## config.mk

```make
export PLATFORM = asap7
export DESIGN_NAME = alu_exec_stage_flat
export DESIGN_NICKNAME = d
export VERILOG_FILES = /design/src/rtl/alu_pkg.sv /design/src/rtl/alu_exec_stage_if.sv /design/src/rtl/mul4_seq.sv /design/src/rtl/alu_exec_stage.sv /design/src/flat_wrapper.sv
export SDC_FILE = /design/constraint.sdc
export NUM_CORES = 1
export LEC_CHECK = 0
export BUFFER_PORTS_ARGS = -buffer_cell BUFx4_ASAP7_75t_R
export CAP_MARGIN = 0
export CORE_AREA = 1.2 1.2 11.1 12.2
export CORNER = TC
export DETAILED_ROUTE_END_ITERATION = 12
export DIE_AREA = 0 0 12.3 13.4
export GPL_TIMING_DRIVEN = 0
export MAX_ROUTING_LAYER = M5
export PLACE_DENSITY = 0.65
export SYNTH_ARGS = -nofsm -noshare
export SYNTH_HDL_FRONTEND = slang
export SYNTH_HIERARCHICAL = 1
export SYNTH_MINIMUM_KEEP_SIZE = 0
export SYNTH_SLANG_ARGS = --single-unit
```

## constraint.sdc

```tcl
# times in ps, capacitances in fF
create_clock -name clock -period 450 [get_ports clock]
set_input_delay 90 -clock clock [delete_from_list [all_inputs] [get_ports clock]]
set_output_delay 90 -clock clock [all_outputs]
set_load 10 [all_outputs]
```

## src/rtl/alu_pkg.sv

```systemverilog
// alu_pkg: shared widths, opcodes, FSM encoding and the single-cycle ALU evaluator.
package alu_pkg;
   localparam int OP_W = 4;
   localparam int RES_W = 8;
   typedef enum logic [2:0] {
      OP_ADD = 3'b000, OP_SUB, OP_AND, OP_OR, OP_XOR, OP_NOT, OP_MUL, OP_RSV
   } opcode_t;
   typedef enum logic [1:0] {S_IDLE, S_EXEC, S_MUL, S_DONE} state_t;
   typedef struct packed {
      logic [RES_W-1:0] result;
      logic             carry;
   } alu_out_t;
   // MUL and the reserved opcode evaluate to zero here; MUL comes from mul4_seq.
   function automatic alu_out_t alu_eval(input opcode_t op, input logic [OP_W-1:0] a, input logic [OP_W-1:0] b);
      alu_out_t r;
      logic [OP_W:0] sum, diff;
      sum = {1'b0, a} + {1'b0, b};
      diff = {1'b0, a} - {1'b0, b};
      r = '0;
      case (op)
         OP_ADD: r = '{{3'b0, sum}, sum[OP_W]};
         OP_SUB: r = '{{4'b0, diff[OP_W-1:0]}, diff[OP_W]};
         OP_AND: r.result = {4'b0, a & b};
         OP_OR:  r.result = {4'b0, a | b};
         OP_XOR: r.result = {4'b0, a ^ b};
         OP_NOT: r.result = {4'b0, ~a};
         default: r = '0;
      endcase
      return r;
   endfunction
endpackage

```

## src/rtl/alu_exec_stage_if.sv

```systemverilog
// alu_exec_stage_if: operand/request and result/status bundle of the ALU stage.
interface alu_exec_stage_if;
   import alu_pkg::*;
   logic [OP_W-1:0]  op_a;
   logic [OP_W-1:0]  op_b;
   logic [2:0]       opcode;
   logic             start;
   logic [RES_W-1:0] result;
   logic             carry;
   logic             zero;
   logic             err;
   logic             busy;
   logic             done;
   modport master (output op_a, op_b, opcode, start, input result, carry, zero, err, busy, done);
   modport slave  (input op_a, op_b, opcode, start, output result, carry, zero, err, busy, done);
endinterface

```

## src/rtl/mul4_seq.sv

```systemverilog
// mul4_seq: 4-step shift-add multiplier; product shows the accumulator after the current step.
module mul4_seq
   import alu_pkg::*;
(
   input  logic             clock,
   input  logic             reset,
   input  logic             load,
   input  logic             step,
   input  logic [OP_W-1:0]  a,
   input  logic [OP_W-1:0]  b,
   output logic [RES_W-1:0] product,
   output logic             last
);
   logic [RES_W-1:0] acc, mcand;
   logic [OP_W-1:0]  mplier;
   logic [1:0]       cnt;
   always_comb product = acc + (mplier[0] ? mcand : '0);
   always_comb last = cnt == 2'd3;
   always_ff @(posedge clock or posedge reset) begin
      if (reset) begin
         acc <= '0;
         mcand <= '0;
         mplier <= '0;
         cnt <= '0;
      end else if (load) begin
         acc <= '0;
         mcand <= {{(RES_W-OP_W){1'b0}}, a};
         mplier <= b;
         cnt <= '0;
      end else if (step) begin
         acc <= product;
         mcand <= mcand << 1;
         mplier <= mplier >> 1;
         cnt <= cnt + 2'd1;
      end
   end
endmodule

```

## src/rtl/alu_exec_stage.sv

```systemverilog
// alu_exec_stage: IDLE/EXEC/MUL/DONE sequenced ALU with registered result and flags.
module alu_exec_stage
   import alu_pkg::*;
(
   input logic clock,
   input logic reset,
   alu_exec_stage_if.slave bus
);
   state_t           state, nxt;
   opcode_t          op_q;
   logic [OP_W-1:0]  a_q, b_q;
   logic             accept, mul_step, mul_last, fin;
   logic [RES_W-1:0] product, res_n;
   alu_out_t         ex;
   always_ff @(posedge clock or posedge reset) begin
      if (reset) state <= S_IDLE;
      else state <= nxt;
   end
   always_comb begin
      nxt = state == S_IDLE ? (bus.start ? (opcode_t'(bus.opcode) == OP_MUL ? S_MUL : S_EXEC) : S_IDLE) :
            state == S_EXEC ? S_DONE :
            state == S_MUL  ? (mul_last ? S_DONE : S_MUL) : S_IDLE;
   end
   always_comb begin
      bus.busy = state != S_IDLE;
      bus.done = state == S_DONE;
      accept = state == S_IDLE && bus.start;
      mul_step = state == S_MUL;
   end
   always_ff @(posedge clock or posedge reset) begin
      if (reset) begin
         a_q <= '0;
         b_q <= '0;
         op_q <= OP_ADD;
      end else if (accept) begin
         a_q <= bus.op_a;
         b_q <= bus.op_b;
         op_q <= opcode_t'(bus.opcode);
      end
   end
   mul4_seq u_mul (
      .clock(clock), .reset(reset), .load(accept), .step(mul_step),
      .a(bus.op_a), .b(bus.op_b), .product(product), .last(mul_last)
   );
   // Flags and result move only on entry to DONE and hold until the next completion.
   always_comb begin
      ex = alu_eval(op_q, a_q, b_q);
      fin = state == S_EXEC || (state == S_MUL && mul_last);
      res_n = state == S_MUL ? product : ex.result;
   end
   always_ff @(posedge clock or posedge reset) begin
      if (reset) begin
         bus.result <= '0;
         bus.carry <= 1'b0;
         bus.zero <= 1'b0;
         bus.err <= 1'b0;
      end else if (fin) begin
         bus.result <= res_n;
         bus.carry <= state == S_EXEC && ex.carry;
         bus.zero <= res_n == '0;
         bus.err <= state == S_EXEC && op_q == OP_RSV;
      end
   end
endmodule

```

## src/flat_wrapper.sv

```systemverilog
// flat-port wrapper written by rule: the top's interface ports become plain ports
module alu_exec_stage_flat import alu_pkg::*;
  (clock, reset, bus_op_a, bus_op_b, bus_opcode, bus_start, bus_result, bus_carry, bus_zero, bus_err, bus_busy, bus_done);
  alu_exec_stage_if bus_i ();
  input logic clock;
  input logic reset;
  input wire logic [$bits(bus_i.op_a)-1:0] bus_op_a;
  input wire logic [$bits(bus_i.op_b)-1:0] bus_op_b;
  input wire logic [$bits(bus_i.opcode)-1:0] bus_opcode;
  input wire logic [$bits(bus_i.start)-1:0] bus_start;
  output wire logic [$bits(bus_i.result)-1:0] bus_result;
  output wire logic [$bits(bus_i.carry)-1:0] bus_carry;
  output wire logic [$bits(bus_i.zero)-1:0] bus_zero;
  output wire logic [$bits(bus_i.err)-1:0] bus_err;
  output wire logic [$bits(bus_i.busy)-1:0] bus_busy;
  output wire logic [$bits(bus_i.done)-1:0] bus_done;
  assign bus_i.op_a = bus_op_a;
  assign bus_i.op_b = bus_op_b;
  assign bus_i.opcode = bus_opcode;
  assign bus_i.start = bus_start;
  assign bus_result = bus_i.result;
  assign bus_carry = bus_i.carry;
  assign bus_zero = bus_i.zero;
  assign bus_err = bus_i.err;
  assign bus_busy = bus_i.busy;
  assign bus_done = bus_i.done;
  alu_exec_stage u_core (.clock(clock), .reset(reset), .bus(bus_i));
endmodule
```

Word level (Yosys, flattened, before mapping)
Index checks and enable logic that the tools add are counted.
{ "word_totals": {"in_bits": 14, "register_bits": 46, "out_inout_bits": 13} }
{ "classes": {"bitwise": 4, "n_mux": 18, "reduce_logical": 10, "eq_ne": 11, "n_addsub": 4} }
{ "op_table": {"columns": ["op", "n"], "rows": [
  ["8-bit two-way mux", 6],
  ["5-bit one-hot mux with 6 select lines", 1],
  ["2-bit two-way mux", 7],
  ["3-bit equality test (second input constant)", 4],
  ["8-bit adder", 1],
  ["8-bit logical NOT", 1],
  ["4-bit two-way mux", 2],
  ["2-bit equality test (second input constant)", 3],
  ["3-bit by 2-bit equality test with 1-bit output (second input constant)", 2],
  ["4-bit by 4-bit adder with 5-bit output", 1],
  ["4-bit by 4-bit subtractor with 5-bit output", 1],
  ["4-bit AND", 1],
  ["1-bit logical AND", 4],
  ["4-bit inverter", 1],
  ["4-bit OR", 1],
  ["2-bit nonzero test", 2],
  ["4-bit bitwise XOR", 1],
  ["3-bit by 1-bit equality test with 1-bit output (second input constant)", 1],
  ["3-bit logical NOT", 1],
  ["2-bit by 1-bit adder with 2-bit output (second input constant)", 1],
  ["2-bit by 1-bit equality test with 1-bit output (second input constant)", 1],
  ["2-bit logical NOT", 1],
  ["1-bit one-hot mux with 2 select lines", 1],
  ["1-bit logical OR", 1],
  ["1-bit two-way mux", 1]
]} }

Logic depth before layout (Yosys ltp)
Gate-level depths: netlist (run 1).
{ "depth": {"ltp_word": 5, "mapped_depth": 14} }

Modules after synthesis
Netlist (run 1), hierarchy kept.
{ "by_module_without_submodules": {"columns": ["module", "seq_area_each_um2", "area_each_um2", "cells_per_inst", "n_inst"], "rows": [
  ["alu_exec_stage", 9.098, 23.940, 183, 1],
  ["mul4_seq", 8.340, 23.897, 179, 1]
]} }

Worst setup path after synthesis (run 1)
No wires, ideal clock.
{ "synth_path": {"path_type": "register -> register", "from": "reg u_core.u_mul.mplier[0]", "to": "reg u_core/bus.zero (netlist name)", "required_time_ps": 426.6, "path_stages_with_launch": 15, "n_path_buf": 2, "setup_slack_ps": 0.5, "setup_time_ps": 23.4, "arrival_time_ps": 426.0, "cell_sequence": "DFFASRHQNx1 > BUFx6f > BUFx2 > OR2x2 > FAx1 > INVx1 > AO221x1 > OA21x2 > OA21x2 > OA21x2 > XNOR2x2 > OR5x1 > OAI21x1 > AND4x1 > AO32x1"} }
{ "synth_between": {"elab_chain_cells": 4} }
{ "synth_rtl": {"columns": ["element", "line_no", "rtl"], "rows": [
  ["from (decl)", "mul4_seq.sv:15", "logic [OP_W-1:0] mplier;"],
  ["from (signal assigned)", "mul4_seq.sv:33", "mplier <= mplier >> 1;"],
  ["8-bit two-way mux", "mul4_seq.sv:17", "always_comb product = acc + (mplier[0] ? mcand : '0);"],
  ["8-bit adder", "mul4_seq.sv:17", null],
  ["net u_core.product[6]", "alu_exec_stage.sv:13", "logic [RES_W-1:0] product, res_n;"],
  ["8-bit two-way mux", "alu_exec_stage.sv:49", "res_n = state == S_MUL ? product : ex.result;"],
  ["8-bit logical NOT", "alu_exec_stage.sv:60", "bus.zero <= res_n == '0;"]
]} }
The timed path passes the listed nets, and every way through them passes these cells.
A chain may end at the register's enable or synchronous reset.

Worst setup path in the final report (run 1)
{ "layout_path": {"from": "reg u_core.u_mul.mplier[0]", "to": "reg u_core/bus.zero (netlist name)"} }
{ "layout_between": {"elab_chain_cells": 4} }
{ "layout_rtl": {"columns": ["element", "line_no"], "rows": [
  ["8-bit two-way mux", "mul4_seq.sv:17"],
  ["8-bit adder", "mul4_seq.sv:17"],
  ["net u_core.product[4]", "alu_exec_stage.sv:13"],
  ["8-bit two-way mux", "alu_exec_stage.sv:49"],
  ["8-bit logical NOT", "alu_exec_stage.sv:60"]
]} }
The timed path passes the listed nets, and every way through them passes these cells.

==> impl_metrics.yaml, run 1 <==
hold_path:
  hp-start: "u_core/bus.result[0]"
  min_path_type: "flip-flop to flip-flop"
place:
  hpwl_um: 725
  io_buffer_count: 26
  place_area_sq_um: 54.7
  gp_congestion: 0.625
synthesis:
  synth_comb_area_leader: "compound AO/OA/AOI/OAI gates"
  synth-simple-area-share_pct: 21.1
  synth_fa_ha_area_share_pct: 3.78
  synth-compound-area-share_pct: 23.1
  yosysTopAreaCell: "DFFASRHQNx1"
  yosysUniqueCellTypes: 40
  synthesis.area_sq_um: 47.8
  ys_seq_area_share_pct: 36.5
  ys_ff_latch: 46
  synth_area_leaders: "DFFASRHQNx1 36%, XNOR2x2 5.7%, OR3x1 5.5%"
  syn_inst: 362
  yosys_warnings: 34
  synth-xor-area-share_pct: 6.77
  synth_top_area_share_pct: 36.5
  avgSynthCellArea_sq_um: 0.132
clock_network:
  path_clk_slew_ps: 26
  cts_buffers: 5
  cts_hold_buf: 0
  clk_path_buf_depth: 2
  cts_tree: "built"
  root_buffer: "BUFx4"
  insertion_delay_ps: 59
  numClockSinks: 46
  htree_levels: 2
floorplanning:
  rows: 40
  fp.dieH_um: 13.4
  coreArea_sq_um: 106
  start_util_pct: 45.1
  die_w_um: 12.3
  die_area_sq_um: 165
  ioPinCount: 27
cells_and_area:
  seqCellArea_sq_um: 17.4
  final_area_sq_um: 56.6
  multi_input_area_sq_um: 26.2
  fill_cells: 599
  drive_gt1_share_pct: 35.3
  area_growth_pct: 18.3
  n_antenna_cell: 0
  layout_common_cells: "46 x DFFASRHQNx1, 46 x TIEHIx1, 45 x INVx1"
  final_nets: 469
  final_util_pct: 53.3
timing:
  skew_ps: 4.49
  drv_slew: 0
  period_share_pct: 97.6
  fin_crit_ps: 439
  finalSetupViolCount: 0
  hold_ws_ps: 56.7
  slew_headroom_pct: 36.5
  hold_viol: 0
  worstMarginPinSlew_ps: 203
  rsz0062_at_grt: "true"
  fmaxAchievable_mhz: 2280
worst_setup_path:
  crit_slowest_cell: "DFFASRHQNx1"
  timing.critical_path.buf_inv: 3
  path_class: "flip-flop to flip-flop"
  r2r-start: "u_core/u_mul/mplier[0]"
  cp-startpoint: "u_core/u_mul/mplier[0]"
  path_cells: "BUFx6f, OR3x2, FAx1, INVx1, AO221x1, OA21x2, OA21x2, BUFx3, XNOR2x2, OR5x1, OAI21x1, AND4x1, AO32x1"
  path_common_cell: "OA21x2"
  critPathMaxFanout: 3
  critical-path-max-stage-delay_ps: 63
  critPathArrivalTime_ps: 480
  required_ps: 491
  cp-end-kind: "flip-flop"
  cp-start-kind: "flip-flop"
  critical-path-top-delay-family: "simple AND/OR/NAND/NOR gates"
global_route:
  grt_overflow: 0
  grt_pass1_wl_mm: 1.57
  grt_use_total_pct: 9.59
  grt_max_degree: 25
  grt_pass1_vias: 3158
power_and_ir_drop:
  total_power_w: 0.00113
  power.density_nw_per_um2: 20000
  p_leak_nw: 38.6
  peakVddDrop_mv: 4.96
detailed_routing:
  routed_via_density: 6.72
  wirelength_um: 982
  wl_per_cell_um: 1.85
  wl_m2_um: 403
  num_vias: 3561
  drc: 0
  dr.pass1.iters: 4
  m3_length_um: 497
  ant_nets: 0
  wl_m4_um: 65
  first_iter_violations: 84
outcome:
  outcome: "finished clean"
job:
  maxCapViolCount: 0
## timing repair
action | in CTS | in global routing
cloned | 0 | 0
pin swaps | 2 | 4
setup endpoints to repair | 1 | 1
setup buffers | 4 | 7
resized for setup | 4 | 0
## where the power goes
part           total [W]  switching [W]  internal (W)
Clock          0.0000631      0.0000396     0.0000235
Sequential      0.000261      0.0000561      0.000204
Combinational   0.000809       0.000407      0.000401
Total            0.00113       0.000503      0.000629
## cell families after synthesis
group                      Yosys count
AOI/OAI and AO/OA                  100
and+or+nand+nor                    111
adders and majority gates           11
buffers and inverters               72
DFF                                 46
other                                2
xor gates and xnor gates            20
## stage by stage
step | setup TNS, ps | worst slack, ps | instances
floorplan | 0 | 0.509 | 406
global placement | -19.6 | -19.6 | 512
detailed placement | -22.0 | -22.0 | 512
CTS | 0 | 1.22 | 523
global route | -2.97 | -2.97 | 530
finish | 0 | 10.8 | 530
## metal layers
layer  track usage (%)  part of all wire, %
M5                1.61                  1.5
M2                17.7                   41
M6                   -                    0
M3                14.9                   51
M4                1.61                  6.6
M7                   -                    0
## worst paths after layout
kind	to	slack [ps]	depth (start not counted)
worst max register to register	u_core/bus.zero	11	13
min in group asynchronous	u_core/u_mul/cnt[0]	82	2
worst min register to register	u_core/bus.result[0]	57	1
worst max-delay path	u_core/bus.zero	11	13
max in group asynchronous	u_core/state[1]	328	2
worst min-delay path	u_core/bus.result[0]	57	1
## synth_stat cells
master	n
OA22x2	2
OA21x2	24
XOR2x2	1
NAND2x2	2
NOR2x1	18
INVx1	45
XNOR2x1	2
DFFASRHQNx1	46
AO221x1	3
OA33x2	1
INVx2	3
FAx1	5
AO32x1	6
TIEHIx1	2
OR2x2	7
OR3x1	30
OAI21x1	10
NAND2x1	24
AOI211x1	1
BUFx3	5
AO22x1	3
OR3x2	1
XNOR2x2	17
AO33x2	1
AND4x1	4
OA211x2	18
MAJx2	6
BUFx2	16
OR5x1	2
OAI22x1	2
AOI22x1	1
NOR3x1	1
OR4x1	4
AND3x1	11
AO22x2	1
AO21x1	23
BUFx6f	2
INVx3	1
AOI21x1	4
AND2x2	7
## layout make-up
cell class	instances	area share, %
sequential	46	30.8
clock buffer	6	1.03
clock inverter	1	0.155
inverter	49	3.92
tap	80	4.12
tie	46	3.56
buffer	23	3.69
multi-input combinational	242	46.3
timing repair buffer	37	6.39
## registers in the layout (all words and copies together), names as in the netlist, 2 cells and up
signal	cells
u_core/bus.result	8
u_core/u_mul/mplier	4
u_core/op_q	3
u_core/a_q	4
u_core/state	2
u_core/b_q	4
u_core/u_mul/mcand	8
u_core/u_mul/cnt	2
u_core/u_mul/acc	8
Note: power is estimated with default switching activity, not from simulation.
==> run 2: changes to the inputs <==
CORE_AREA = 1.2 1.2 11.5 11.7   (was 1.2 1.2 11.1 12.2)
DIE_AREA = 0 0 12.7 12.9   (was 0 0 12.3 13.4)
==> impl_metrics.yaml, run 2 (same netlist as run 1, synthesis figures left out) <==
detailed_routing:
  drc: 0
  wirelength_um: 962
  num_vias: 3493
  dr.pass1.iters: 4
  first_iter_violations: 86
  wl_per_cell_um: 1.85
  routed_via_density: 6.73
  ant_nets: 0
cells_and_area:
  area_growth_pct: 16.4
  reg_top3: "u_core/bus.result x8, u_core/u_mul/acc x8, u_core/u_mul/mcand x8"
  drive_gt1_share_pct: 34.3
  final_nets: 461
  fill_cells: 592
  n_antenna_cell: 0
  final_area_sq_um: 55.7
  layout_common_cells: "46 x DFFASRHQNx1, 46 x TIEHIx1, 45 x INVx1"
floorplanning:
  rows: 38
  die_area_sq_um: 164
  ioPinCount: 27
  start_util_pct: 45.7
  fp.dieH_um: 12.9
  die_w_um: 12.7
  coreArea_sq_um: 105
timing:
  period_share_pct: 98.5
  skew_ps: 5.80
  fin_crit_ps: 443
  worstMarginPinSlew_ps: 208
  drv_slew: 0
  fin_ws_ps: 6.67
  rsz0062_at_grt: "true"
  finalSetupViolCount: 0
  hold_viol: 0
  fmaxAchievable_mhz: 2260
  slew_headroom_pct: 35.0
clock_network:
  clk_path_buf_depth: 2
  htree_levels: 2
  path_clk_slew_ps: 44
  cts_hold_buf: 0
  root_buffer: "BUFx2"
  numClockSinks: 46
  insertion_delay_ps: 59
  cts_buffers: 5
  cts_tree: "built"
worst_setup_path:
  r2r_cells: 12
  critical-path-top-delay-family: "compound AO/OA/AOI/OAI gates"
  critical-path-max-stage-delay_ps: 84
  critPathArrivalTime_ps: 486
  timing.critical_path.buf_inv: 1
  path_common_cell: "OA21x2"
  path_depth: 12
  path_class: "flip-flop to flip-flop"
  cp-end-kind: "flip-flop"
  required_ps: 493
  crit_slowest_cell: "DFFASRHQNx1"
  cp-start-kind: "flip-flop"
  critPathMaxFanout: 4
  path_cells: "OR3x2, FAx1, INVx1, AO221x1, OA21x2, OA21x2, OA21x2, XNOR2x2, OR5x1, OAI21x1, AND4x1, AO32x1"
power_and_ir_drop:
  total_power_w: 0.00111
  peakVddDrop_mv: 6.03
  p_leak_nw: 37.3
  power.density_nw_per_um2: 19900
  p_sw_share_pct: 45.1
  seq_power_share_pct: 23.4
  p_switching_w: 0.000500
  p_int_w: 0.000608
  combPwrFrac_pct: 71.3
  p_clk_share_pct: 5.2
global_route:
  grt_use_m2_pct: 18.6
  grt_use_total_pct: 9.62
  grt_pass1_vias: 3236
  grt_overflow: 0
  grt_max_degree: 25
  grtUsagem4_pct: 1.37
  busiest_layer: "M2"
  use_m3_pct: 14.5
  grt_pass1_wl_mm: 1.59
place:
  place_area_sq_um: 54.6
  dp_slack_ps: -16.3
  hpwl_um: 720
  io_buffer_count: 26
  gp_congestion: 0.609
hold_path:
  min_path_type: "primary input to flip-flop"
  hold_path_depth: 2
outcome:
  outcome: "finished clean"
job:
  maxCapViolCount: 0
run 2: through the flow:
step | instances | hold slack (ps) | setup TNS (ps) | util [%]
2_1_floorplan | 406 | 54.8 | 0 | -
3_3_place_gp | 508 | 57.1 | -15.6 | 52.2
3_5_place_dp | 508 | 58.0 | -16.3 | 52.2
4_1_cts | 519 | 50.0 | 0 | 53.1
5_1_grt | 519 | 46.3 | -6.04 | 53.2
6_report | 519 | 51.8 | 0 | 53.2
run 2: path summary, 6_finish.rpt:
kind	endpoint	slack, ps	startpoint
max	u_core/bus.zero	7	u_core/u_mul/mcand[0]
min reg2reg	u_core/bus.result[0]	56	u_core/bus.result[0]
min	u_core/u_mul/mplier[1]	52	bus_op_b[1]
max reg2reg	u_core/bus.zero	7	u_core/u_mul/mcand[0]
max in group asynchronous	u_core/a_q[3]	326	reset
min in group asynchronous	u_core/u_mul/cnt[1]	80	reset
run 2: layout make-up:
type	instances	area, sq um	area share, %
clock buffers	6	0.437	0.786
tie cells	46	2.01	3.61
multi-input cells	242	26.2	47.1
plain buffers	23	2.08	3.74
clock inverters	2	0.160	0.288
inverters	49	2.22	3.98
flip-flops and latches	46	17.4	31.3
repair buffers	29	2.92	5.24
well taps	76	2.22	3.98
run 2: timing repair:
action | 4_1_cts | 5_1_grt
pin swaps | 1 | 1
endpoints found under the setup margin | 1 | 1
setup buffers | 3 | 0
gates resized for setup | 3 | 1
run 2: metal layers:
layer / part of all wire [%] / vias up / wire [um]
M6: 0 / 0 / 0
M7: 0 / - / 0
M4: 7.5 / 17 / 72
M2: 42 / 1962 / 400
M3: 49 / 177 / 472
M5: 1.7 / 0 / 16
M1: - / 1337 / -
run 2: power groups by stage:
stage	combinational, W	sequential, W	clock [W]
2_1_floorplan	0.000685	0.000258	0
3_3_place_gp	0.000773	0.000264	0
3_5_place_dp	0.000778	0.000265	0
4_1_cts	0.000789	0.000260	0.0000588
5_1_grt	0.000827	0.000265	0.0000625
6_report	0.000791	0.000260	0.0000582
==> run 3: changes to the inputs <==
CELL_PAD_IN_SITES_DETAIL_PLACEMENT = 0   (was not set)
CELL_PAD_IN_SITES_GLOBAL_PLACEMENT = 1   (was not set)
CORE_AREA = 1.2 1.2 11.8 12   (was 1.2 1.2 11.5 11.7)
DIE_AREA = 0 0 13 13.2   (was 0 0 12.7 12.9)
PLACE_DENSITY = 0.75   (was 0.65)
SETUP_SLACK_MARGIN = 40.0   (was not set)
==> impl_metrics.yaml, run 3 (same netlist as run 1, synthesis figures left out) <==
detailed_routing:
  wl_per_cell_um: 1.92
  drc: 0
  first_iter_violations: 110
  wirelength_mm: 1.00
  num_vias: 3546
  m3_length_um: 494
  dr.pass1.iters: 4
  wl_m2_um: 416
  ant_nets: 0
  wl_m4_um: 73
  routed_via_density: 6.79
timing:
  rsz0062_at_grt: "true"
  skew_ps: 7.59
  fin_crit_ps: 441
  slew_headroom_pct: 33.5
  finalSetupViolCount: 0
  hold_viol: 0
  tns_ps: 0
  period_share_pct: 98.1
  drv_slew: 0
  fmaxAchievable_mhz: 2270
  fin_ws_ps: 8.70
  worstMarginPinSlew_ps: 213
floorplanning:
  coreArea_sq_um: 111
  ioPinCount: 27
  start_util_pct: 43.1
  die_area_sq_um: 172
  fp.dieH_um: 13.2
  die_w_um: 13
  rows: 39
worst_setup_path:
  path_class: "flip-flop to flip-flop"
  critPathMaxFanout: 10
  timing.critical_path.buf_inv: 3
  crit_slowest_cell: "DFFASRHQNx1"
  critical-path-max-stage-delay_ps: 68
  cp-start-kind: "flip-flop"
  cp-end-kind: "flip-flop"
  path_cells: "BUFx6f, BUFx12f, OR2x2, FAx1, INVx1, AO221x1, OA21x2, OA21x2, OA21x2, XNOR2x2, OR5x1, OAI21x1, AND4x1, AO32x1"
  critPathArrivalTime_ps: 486
  path_common_cell: "OA21x2"
  required_ps: 494
  critical-path-top-delay-family: "compound AO/OA/AOI/OAI gates"
power_and_ir_drop:
  p_clk_share_pct: 5.9
  p_leak_nw: 37.8
  p_sw_share_pct: 45.1
  power.density_nw_per_um2: 20000
  p_switching_w: 0.000506
  p_int_w: 0.000615
  total_power_w: 0.00112
  peakVddDrop_mv: 5.64
  seq_power_share_pct: 23.1
  combPwrFrac_pct: 71.1
cells_and_area:
  drive_gt1_share_pct: 34.7
  layout_common_cells: "46 x DFFASRHQNx1, 46 x TIEHIx1, 44 x INVx1"
  final_nets: 462
  fill_cells: 642
  final_cells: 522
  final_util_pct: 50.5
  area_growth_pct: 17.0
  reg_top3: "u_core/bus.result x8, u_core/u_mul/acc x8, u_core/u_mul/mcand x8"
  n_antenna_cell: 0
place:
  io_buffer_count: 26
  hpwl_um: 744
  dp_slack_ps: -2.44
  gp_congestion: 0.580
  dp_cells: 510
clock_network:
  numClockSinks: 46
  path_clk_slew_ps: 46
  cts_tree: "built"
  cts_buffers: 5
  insertion_delay_ps: 60
  htree_levels: 2
  root_buffer: "BUFx2"
  clk_path_buf_depth: 2
global_route:
  use_m3_pct: 14.2
  grtUsagem4_pct: 1.48
  grt_use_total_pct: 9.42
  grt_pass1_wl_mm: 1.61
  busiest_layer: "M2"
  grt_overflow: 0
  grt_use_m2_pct: 18.1
  grt_pass1_vias: 3196
  grt_max_degree: 25
outcome:
  outcome: "finished clean"
hold_path:
  min_path_type: "primary input to flip-flop"
job:
  maxCapViolCount: 0
[run 3: worst paths after layout]
path / startpoint / endpoint / slack, ps / cells after the start
min in group asynchronous: reset / u_core/u_mul/cnt[0] / 79 / 2
worst min register to register: u_core/bus.result[0] / u_core/bus.result[0] / 54 / 1
max in group asynchronous: reset / u_core/a_q[0] / 327 / 2
worst min-delay path: bus_op_a[1] / u_core/u_mul/mcand[1] / 50 / 2
worst max-delay path: u_core/u_mul/mplier[0] / u_core/bus.zero / 9 / 14
worst max register to register: u_core/u_mul/mplier[0] / u_core/bus.zero / 9 / 14
[run 3: layout make-up]
type                       count  area (sq um)  share of cell area, %
tie                           46          2.01                   3.59
sequential                    46          17.4                   31.1
clock inverter                 2         0.204                  0.365
timing repair buffer          30          3.00                   5.36
multi-input combinational    242          26.2                   46.8
tap                           78          2.27                   4.06
buffer                        23          2.08                   3.72
inverter                      49          2.23                   3.98
clock buffer                   6         0.539                  0.964
[run 3: power groups by stage]
stage          Combinational, W  Sequential [W]   Clock, W
2_1_floorplan          0.000691        0.000258          0
3_3_place_gp           0.000782        0.000264          0
3_5_place_dp           0.000787        0.000265          0
4_1_cts                0.000799        0.000259  0.0000675
5_1_grt                0.000832        0.000264  0.0000703
6_report               0.000797        0.000258  0.0000661
[run 3: what timing repair did]
| item | in CTS | in global routing |
|---|---|---|
| pin swaps | 2 | 0 |
| resized for setup | 0 | 1 |
| hold buffers | 0 | 0 |
| endpoints found under the setup margin | 2 | 3 |
| setup buffers | 4 | 0 |
[run 3: routing by layer]
layer	vias up	share of wire (%)
M1	1336	-
M2	2023	41
M3	170	49
M4	17	7.3
M5	0	1.9
M6	0	0
M7	-	0
[run 3: through the flow]
step / area, sq um / hold slack [ps]
detailed placement: 54.9 / 58.0
global placement: 54.9 / 56.9
floorplan: 50.0 / 54.8
finish: 56.0 / 50.4
global route: 56.0 / 46.4
CTS: 56.0 / 49.1
